===== config.mk =====
export PLATFORM = asap7
export DESIGN_NAME = rx_pkt_arbiter
export DESIGN_NICKNAME = d
export VERILOG_FILES = /design/src/rtl/rx_pkt_arbiter.sv
export SDC_FILE = /design/constraint.sdc
export NUM_CORES = 1
export LEC_CHECK = 0
export ABC_AREA = 1
export BUFFER_PORTS_ARGS = -buffer_cell BUFx4_ASAP7_75t_R
export CORE_AREA = 1.5 1.5 64.3 64.5
export CORNER = TC
export CTS_BUF_LIST = BUFx4_ASAP7_75t_R
export CTS_CLUSTER_SIZE = 14
export DETAILED_ROUTE_END_ITERATION = 12
export DIE_AREA = 0 0 65.8 66
export PLACE_DENSITY = 0.37
export SYNTH_ARGS = -nofsm -noshare
export SYNTH_HDL_FRONTEND = slang
export SYNTH_SLANG_ARGS = --single-unit

===== constraint.sdc =====
# times in ps, capacitances in fF
create_clock -name aclk -period 540 [get_ports aclk]
set_input_delay 81 -clock aclk [delete_from_list [all_inputs] [get_ports aclk]]
set_output_delay 81 -clock aclk [all_outputs]
set_load 10 [all_outputs]

===== src/rtl/rx_pkt_arbiter.sv =====
// rtl/rx_pkt_arbiter.sv - packet-granular round-robin arbiter in front of the RX filter pipeline
//
// Purpose: shares one 512-bit AXI-Stream output between NUM_PORTS sources. A grant is
// held from the first beat to the tlast beat of a packet, so packets never interleave.
// Each output beat carries the index of its source on m_axis_tid, and a per-source
// 32-bit wrapping counter tracks forwarded packets.
//
// Ports:
//   aclk, aresetn        clock, asynchronous active-low reset
//   s_axis_*             NUM_PORTS packed source streams (port i at [i*W +: W])
//   m_axis_*             registered output stream toward the filter pipeline
//   m_axis_tid           source index of the beat currently on m_axis
//   pkt_count            per-source packet counters, port i at [i*32 +: 32]
module rx_pkt_arbiter #(
  parameter int NUM_PORTS = 2,
  parameter int TUSER_W   = 48
) (
  input  logic                         aclk,
  input  logic                         aresetn,
  input  logic [NUM_PORTS-1:0]         s_axis_tvalid,
  input  logic [NUM_PORTS*512-1:0]     s_axis_tdata,
  input  logic [NUM_PORTS*64-1:0]      s_axis_tkeep,
  input  logic [NUM_PORTS-1:0]         s_axis_tlast,
  input  logic [NUM_PORTS*TUSER_W-1:0] s_axis_tuser,
  output logic [NUM_PORTS-1:0]         s_axis_tready,
  output logic                         m_axis_tvalid,
  output logic [511:0]                 m_axis_tdata,
  output logic [63:0]                  m_axis_tkeep,
  output logic                         m_axis_tlast,
  output logic [TUSER_W-1:0]           m_axis_tuser,
  output logic [1:0]                   m_axis_tid,
  input  logic                         m_axis_tready,
  output logic [NUM_PORTS*32-1:0]      pkt_count
);

  typedef enum logic {
    ST_ARB  = 1'b0,
    ST_XFER = 1'b1
  } state_e;

  state_e                   state_q, state_d;
  logic [1:0]               grant_q, grant_d;
  logic [1:0]               last_grant_q, last_grant_d;
  logic [NUM_PORTS*32-1:0]  pkt_count_q, pkt_count_d;

  logic                     out_vld_q;
  logic [511:0]             out_data_q;
  logic [63:0]              out_keep_q;
  logic                     out_last_q;
  logic [TUSER_W-1:0]       out_user_q;
  logic [1:0]               out_tid_q;

  // Per-port flags padded to the 4-port maximum so a 2-bit index is always in range.
  logic [3:0]               vld_pad;
  logic [3:0]               last_pad;
  logic [3:0]               rdy_pad;

  logic                     out_ready;
  logic                     beat_acc;
  logic                     pkt_done;
  logic [2:0]               rr_idx;
  logic [1:0]               rr_pick;
  logic                     rr_found;

  logic [511:0]             sel_data;
  logic [63:0]              sel_keep;
  logic [TUSER_W-1:0]       sel_user;

  assign vld_pad  = 4'(s_axis_tvalid);
  assign last_pad = 4'(s_axis_tlast);

  // The output register may take a new beat when empty or draining this cycle.
  assign out_ready = !out_vld_q || m_axis_tready;
  assign beat_acc  = (state_q == ST_XFER) && vld_pad[grant_q] && out_ready;
  assign pkt_done  = beat_acc && last_pad[grant_q];

  assign sel_data = s_axis_tdata[int'(grant_q)*512 +: 512];
  assign sel_keep = s_axis_tkeep[int'(grant_q)*64 +: 64];
  assign sel_user = s_axis_tuser[int'(grant_q)*TUSER_W +: TUSER_W];

  // Round-robin scan starting just after the last granted port. last_grant + k is
  // below 2*NUM_PORTS, so a single conditional subtraction is a full modulo.
  always_comb begin
    rr_found = 1'b0;
    rr_pick  = 2'd0;
    rr_idx   = 3'd0;
    for (int k = 1; k <= NUM_PORTS; k++) begin
      rr_idx = 3'(last_grant_q) + 3'(k);
      if (rr_idx >= 3'(NUM_PORTS)) begin
        rr_idx = rr_idx - 3'(NUM_PORTS);
      end
      if (!rr_found && vld_pad[rr_idx[1:0]]) begin
        rr_found = 1'b1;
        rr_pick  = rr_idx[1:0];
      end
    end
  end

  always_comb begin
    state_d      = state_q;
    grant_d      = grant_q;
    last_grant_d = last_grant_q;
    rdy_pad      = 4'd0;
    case (state_q)
      ST_ARB: begin
        if (rr_found) begin
          grant_d = rr_pick;
          state_d = ST_XFER;
        end
      end
      ST_XFER: begin
        rdy_pad[grant_q] = out_ready;
        // Grant is kept through source bubbles; only tlast releases it.
        if (pkt_done) begin
          last_grant_d = grant_q;
          state_d      = ST_ARB;
        end
      end
      default: state_d = ST_ARB;
    endcase
  end

  assign s_axis_tready = rdy_pad[NUM_PORTS-1:0];

  always_comb begin
    pkt_count_d = pkt_count_q;
    if (pkt_done) begin
      pkt_count_d[int'(grant_q)*32 +: 32] = pkt_count_q[int'(grant_q)*32 +: 32] + 32'd1;
    end
  end

  always_ff @(posedge aclk or negedge aresetn) begin
    if (!aresetn) begin
      state_q      <= ST_ARB;
      grant_q      <= 2'd0;
      last_grant_q <= 2'(NUM_PORTS - 1);
      pkt_count_q  <= '0;
      out_vld_q    <= 1'b0;
      out_data_q   <= '0;
      out_keep_q   <= '0;
      out_last_q   <= 1'b0;
      out_user_q   <= '0;
      out_tid_q    <= 2'd0;
    end else begin
      state_q      <= state_d;
      grant_q      <= grant_d;
      last_grant_q <= last_grant_d;
      pkt_count_q  <= pkt_count_d;
      if (beat_acc) begin
        out_vld_q  <= 1'b1;
        out_data_q <= sel_data;
        out_keep_q <= sel_keep;
        out_last_q <= last_pad[grant_q];
        out_user_q <= sel_user;
        out_tid_q  <= grant_q;
      end else if (out_ready) begin
        out_vld_q  <= 1'b0;
      end
    end
  end

  assign m_axis_tvalid = out_vld_q;
  assign m_axis_tdata  = out_data_q;
  assign m_axis_tkeep  = out_keep_q;
  assign m_axis_tlast  = out_last_q;
  assign m_axis_tuser  = out_user_q;
  assign m_axis_tid    = out_tid_q;
  assign pkt_count     = pkt_count_q;

endmodule


==> results of run 1 <==
[flip-flops by register name, summed over array words and instances, names as in the netlist]
signal         count
grant_q            1
last_grant_q       1
m_axis_tdata     512
m_axis_tid         1
m_axis_tkeep      64
m_axis_tlast       1
m_axis_tuser      48
m_axis_tvalid      1
pkt_count         64
state_q            1
[power breakdown]
group / switching [µW] / internal [µW]
Combinational: 6140 / 4770
Clock: 652 / 676
Sequential: 211 / 2510
Total: 7010 / 7950
[layout by cell type, fill, tap and decap left out, drive strengths merged, types with 4 or more instances in the layout]
cell and count:
NOR2 118, BUF 4653, AND2 1265, DFFASRHQN 694, XNOR2 5, AO21 1266, AND3 4, INV 750
NAND2 163, AOI21 46, OA21 4, OR2 4, TIEHI 694, XOR2 13, OAI21 36
[worst max-delay path by stage]
stage                        end
2_1_floorplan   s_axis_tready[1]
3_3_place_gp       pkt_count[29]
3_5_place_dp   m_axis_tdata[449]
4_1_cts         s_axis_tready[1]
5_1_grt         s_axis_tready[0]
6_report        m_axis_tuser[18]
[cell usage after synthesis, types with 2 or more instances]
library cell	instances	area (µm²)
OAI21x1	36	4.20
AND2x2	1265	111
NOR2x1	113	9.89
INVx2	3	0.175
BUFx12f	2	0.525
BUFx3	21	1.84
AO21x1	1266	111
OAI22x1	2	0.292
NOR2x2	5	0.729
NAND2x1	158	13.8
INVx1	720	31.5
BUFx6f	6	0.875
OR2x2	4	0.350
AOI21x1	46	5.37
NAND2x2	5	0.729
XNOR2x2	5	0.802
BUFx2	271	19.8
OA21x2	4	0.408
DFFASRHQNx1	694	263
AND3x1	4	0.350
XOR2x2	13	2.08
[per-layer routing]
metal | track usage [%] | vias up
M1 | - | 23656
M2 | 18.2 | 34569
M3 | 17.4 | 4197
M4 | 5.98 | 1430
M5 | 5.47 | 18
M6 | 0.113 | 6
M7 | 0 | -
[stage by stage]
stage | instances | instance area, µm² | util, % | total power (µW) | hold slack, ps
final | 10419 | 1020 | 25.8 | 15000 | 23.5
after global routing | 10419 | 1020 | 25.8 | 15500 | -1.29
after CTS | 9603 | 955 | 24.3 | 14600 | -33.9
after floorplan | 5342 | 609 | - | 9620 | 54.0
after global placement | 7769 | 815 | 20.7 | 12200 | 56.1
after detailed placement | 7770 | 815 | 20.7 | 12200 | 56.9
[worst min-delay path: cells and delay by family]
family	cells	cell delay (ps)
simple gates	1	18
buf+inv	2	41
compound gates	2	38
[cells by family (layout without fill, tap and decap cells)]
group | Yosys count | after routing | synth area share [%]
AOI/OAI and AO/OA | 1355 | 1355 | 20.9
xor gates and xnor gates | 18 | 18 | 0.499
buffers and inverters | 1024 | 5403 | 9.46
DFF | 694 | 694 | 45.5
other | 2 | 695 | 0.0151
and+or+nand+nor | 1556 | 1556 | 23.6
[cell type report]
type | count | share of cell area, %
clock buffers | 202 | 2.03
clock inverters | 26 | 0.172
inverters | 724 | 3.15
multi-input cells | 2929 | 25.7
flip-flops and latches | 694 | 25.9
well taps | 698 | 2.00
tie cells | 695 | 2.99
repair buffers | 4451 | 38.0
[repair_timing]
item	4_1_cts	5_1_grt
hold endpoints to repair	727	238
setup buffers	2	0
pin swaps	0	1
hold buffers	1603	814
setup endpoints to repair	1	10
==> flow_summary.yaml, run 1 <==
cells_and_area:
  area_delta_synth_final_pct: 75.4
  drive_above_1_share_pct: 61.6
  final_nets: 10900
  antenna_cells: 0
  seq_area_um2: 263
  multi_input_area_um2: 261
  fill_cells: 19162
clocking:
  clockRootBuffer: "BUFx4"
  clk_path_buf_depth: 4
  path_clk_slew_ps: 17
  cts_tree: "built"
  cts_sinks: 694
  cts_buffers: 150
  cts_max_level: 4
  insertion_delay_ps: 144
sta:
  post-route-period-util_pct: 106
  fin_ws_ps: -33.1
  worst_pin_slew_ps: 416
  final.setup_skew_ps: 13.2
  tns_ps: -1071
  finalCriticalPeriod_ps: 573
  fmax_mhz: 1750
  hold_viol: 0
  drv_slew: 73
  relSlewSlack_pct: -29.9
  finalSetupViolCount: 57
worst_setup_path:
  crit_type: "reg2reg"
  startpoint_type: "register"
  r2r_end: "m_axis_tuser[18]"
  cpPeakStageDelay_ps: 83
  arrival_ps: 709
  crit_start: "grant_q[0]"
  r2r-start: "grant_q[0]"
  crit_family: "buffers and inverters"
  path_max_fanout: 131
  path_depth: 9
  crit_required_ps: 676
  slowest_stage: "AND2x2"
  worst-path-buf-inv: 6
  rr_worst_depth: 9
  cp-end-kind: "register"
  r2r_slack_ps: -33
  path_cells: "BUFx6f, BUFx3, BUFx6f, BUFx12f, AND2x2, AO21x1, BUFx2, AO21x1, BUFx2"
min_path:
  min_to: "m_axis_tdata[420]"
  worst_hold_path_type: "in2reg"
  holdPathStages: 5
  hp-start: "s_axis_tdata[420]"
pwr:
  power.density_nw_per_um2: 14700
  power.leakage_uw: 0.823
  peakVddDrop_uv: 4380
floorplan:
  row_count: 232
  core_um2: 3930
  fp.dieW_um: 65.8
  die_area_um2: 4340
  io_pins: 1949
  start_util_pct: 14.7
  die_h_um: 66
synthesis:
  yosys_warnings: 1
  netlist_area_um2: 579
  yosys.cell_types.count: 27
  ys.flop_type: "DFFASRHQNx1"
  async_flop_share_pct: 100
  netlist_instances: 4649
  ys_seq_elements: 694
  yosysSeqAreaShare_pct: 45.5
  synth.avg_cell_area_um2: 0.124
drt:
  antenna_left: 0
  drt_pass1_iterations: 5
  totalWireLength_um: 36100
  route.vias.total: 63876
  wl_m4_um: 4820
  m3_length_um: 15700
  wl_m2_um: 12200
  vias_per_cell: 6.13
  drc_errors: 0
  drtIter0Drc: 1032
  post_drt_wl_per_cell_um: 3.46
status:
  violations: "max-slew violations, negative setup slack"
  status: "finished with violations"
placed_design:
  pre_cts_ws_ps: 79.5
  dp_hpwl_um: 29600
  place_congestion: 0.638
  io_buffers: 1947
global_route:
  grt_pass1_vias: 56043
  gr-usage-all-layers_pct: 9.49
  globalRouteOverflowTotal: 0
  grt_max_degree: 132
  grt_pass1_wl_um: 46400
run:
  cap_violations: 0
No activity file was read; power rests on OpenSTA's default activity.
==> run 2: changes to the inputs <==
--- a/config.mk
+++ b/config.mk
@@ -9,7 +9,6 @@
 export BUFFER_PORTS_ARGS = -buffer_cell BUFx4_ASAP7_75t_R
 export CORE_AREA = 1.5 1.5 64.3 64.5
 export CORNER = TC
-export CTS_BUF_LIST = BUFx4_ASAP7_75t_R
 export CTS_CLUSTER_SIZE = 14
 export DETAILED_ROUTE_END_ITERATION = 12
 export DIE_AREA = 0 0 65.8 66
==> run 2 against run 1 <==
Effect of this change:
- the flow finishes with violations (max-slew violations)
- worst hold slack lost 0.12 ps
- clock power grew 25%
- routed wire length shrank 2.7%
- combinational power shrank 14%
- power shrank 7.7%
- maximum frequency grew 13%
- clock-buffer cell count shrank 145
- critical path depth shrank 3
- first-iteration DRC count shrank 15%
- register-to-register slack gained 66 ps
==> flow_summary.yaml, run 2 (same netlist as run 1, synthesis figures left out) <==
floorplan:
  start_util_pct: 14.7
  die_area_um2: 4340
  io_pins: 1949
  core_um2: 3930
  die_h_um: 66
  row_count: 232
  fp.dieW_um: 65.8
global_route:
  grtUsagem2_pct: 17.8
  grt_pass1_wl_um: 44600
  grtUsagem3_pct: 16.4
  gr-usage-all-layers_pct: 9.27
  top_usage_layer: "M2"
  grt_max_degree: 132
  grt_pass1_vias: 48873
  grtUsagem4_pct: 5.90
  globalRouteOverflowTotal: 0
sta:
  finalSetupViolCount: 0
  hold_viol: 0
  drv_slew: 38
  post-route-period-util_pct: 93.8
  rsz0062_at_grt: "false"
  tns_ps: 0
  relSlewSlack_pct: -12.6
  worst_pin_slew_ps: 360
  final.setup_skew_ps: 12.6
  finalCriticalPeriod_ps: 507
  fmax_mhz: 1970
  fin_ws_ps: 33.4
worst_setup_path:
  cpPeakStageDelay_ps: 76
  path_max_fanout: 131
  crit_family: "buffers and inverters"
  cp-end-kind: "register"
  crit_required_ps: 632
  startpoint_type: "register"
  crit_type: "reg2reg"
  worst-path-buf-inv: 3
  slowest_stage: "AND2x2"
  path_cells: "BUFx6f, BUFx6f, BUFx10, AND2x2, AO21x1, AO21x1"
  arrival_ps: 598
pwr:
  p_clk_share_pct: 12.0
  internal-power_uw: 7200
  seq_power_share_pct: 19.7
  power.leakage_uw: 0.690
  p_comb_share_pct: 68.3
  peakVddDrop_uv: 4270
  power.switching_uw: 6610
  netSwitchingFraction_pct: 47.9
  power.density_nw_per_um2: 16000
min_path:
  worst_hold_path_type: "in2async"
clocking:
  cts_resized: 0
  cts_max_level: 2
  cts_sinks: 694
  cts_tree: "built"
  clockRootBuffer: "BUFx16f"
  insertion_delay_ps: 102
  cts_buffers: 55
  clk_path_buf_depth: 3
  path_clk_slew_ps: 15
placed_design:
  place_area_um2: 815
  dp_hpwl_um: 29600
  pre_cts_ws_ps: 79.5
  place_inst: 7770
  place_congestion: 0.638
  io_buffers: 1947
cells_and_area:
  area_delta_synth_final_pct: 49.3
  antenna_cells: 0
  largest_reg_flops: 512
  final_util_pct: 22.0
  finalNonFillerCells: 8141
  final_nets: 8695
  finalInstanceArea_um2: 864
  mostFrequentLayoutCells: "1,946 x BUFx4, 1,266 x AO21x1, 1,265 x AND2x2"
  final_common_cell: "BUFx4"
  drive_above_1_share_pct: 49.8
drt:
  vias_per_cell: 6.65
  totalWireLength_um: 35100
  drc_errors: 0
  antenna_left: 0
  post_drt_wl_per_cell_um: 4.31
  route.vias.total: 54164
  drtIter0Drc: 874
  drt_pass1_iterations: 4
status:
  violations: "max-slew violations"
  status: "finished with violations"
run:
  cap_violations: 0
-- run 2: cell types whose count changed in the layout (fill, tap and decap cells not counted), moves of 3 or more --
cell,previous run,this run
BUFx2,2416,307
BUFx4,2148,1946
BUFx24,3,59
INVx3,4,1
INVx2,20,2
-- run 2: worst paths after layout --
path / end / cells past startpoint / slack (ps) / startpoint
max: m_axis_tuser[23] / 6 / 33 / grant_q[0]
min: m_axis_tdata[428] / 3 / 23 / aresetn
max reg2reg: m_axis_tuser[23] / 6 / 33 / grant_q[0]
min reg2reg: last_grant_q[0] / 1 / 57 / last_grant_q[0]
max in group asynchronous: m_axis_tdata[205] / 5 / 296 / aresetn
min in group aclk: m_axis_tdata[409] / 3 / 24 / s_axis_tdata[921]
-- run 2: through the flow --
step	hold slack, ps	total power, µW
after floorplan	54.0	9620
after global placement	56.1	12200
after detailed placement	56.9	12200
after CTS	0.00462	13900
after global routing	7.45	14300
final	23.4	13800
-- run 2: tightest hold or removal path: cells and delay by family --
family | cells | cell delay [ps]
buf+inv | 3 | 55
-- run 2: metal layers --
metal | vias to the layer above | part of all wire [%] | routed length [µm]
M4 | 1297 | 13 | 4670
M3 | 3704 | 41 | 14500
M1 | 19173 | - | -
M5 | 24 | 11 | 3980
M6 | 6 | 0.19 | 65
M2 | 29960 | 34 | 11900
M7 | - | 0 | 0
-- run 2: final cells by class --
cell class / instances / area [µm²]
fill: 17616 / 3070
sequential: 694 / 263
multi-input combinational: 2929 / 261
timing repair buffer: 2341 / 233
inverter: 724 / 31.9
tie: 695 / 30.4
clock buffer: 57 / 24.6
tap: 698 / 20.4
clock inverter: 3 / 0.598
-- run 2: power by group through the flow --
stage                     logic (µW)  registers, µW  clock network, µW
final                           9420           2720               1660
after global routing            9820           2760               1740
after CTS                       9520           2730               1690
after detailed placement        9430           2760                  0
after global placement          9420           2760                  0
after floorplan                 6890           2740                  0
-- run 2: repair_timing --
action	CTS	global route
setup buffers	0	1
setup endpoints to repair	0	1
hold buffers	307	0
endpoints found under the hold margin	358	0
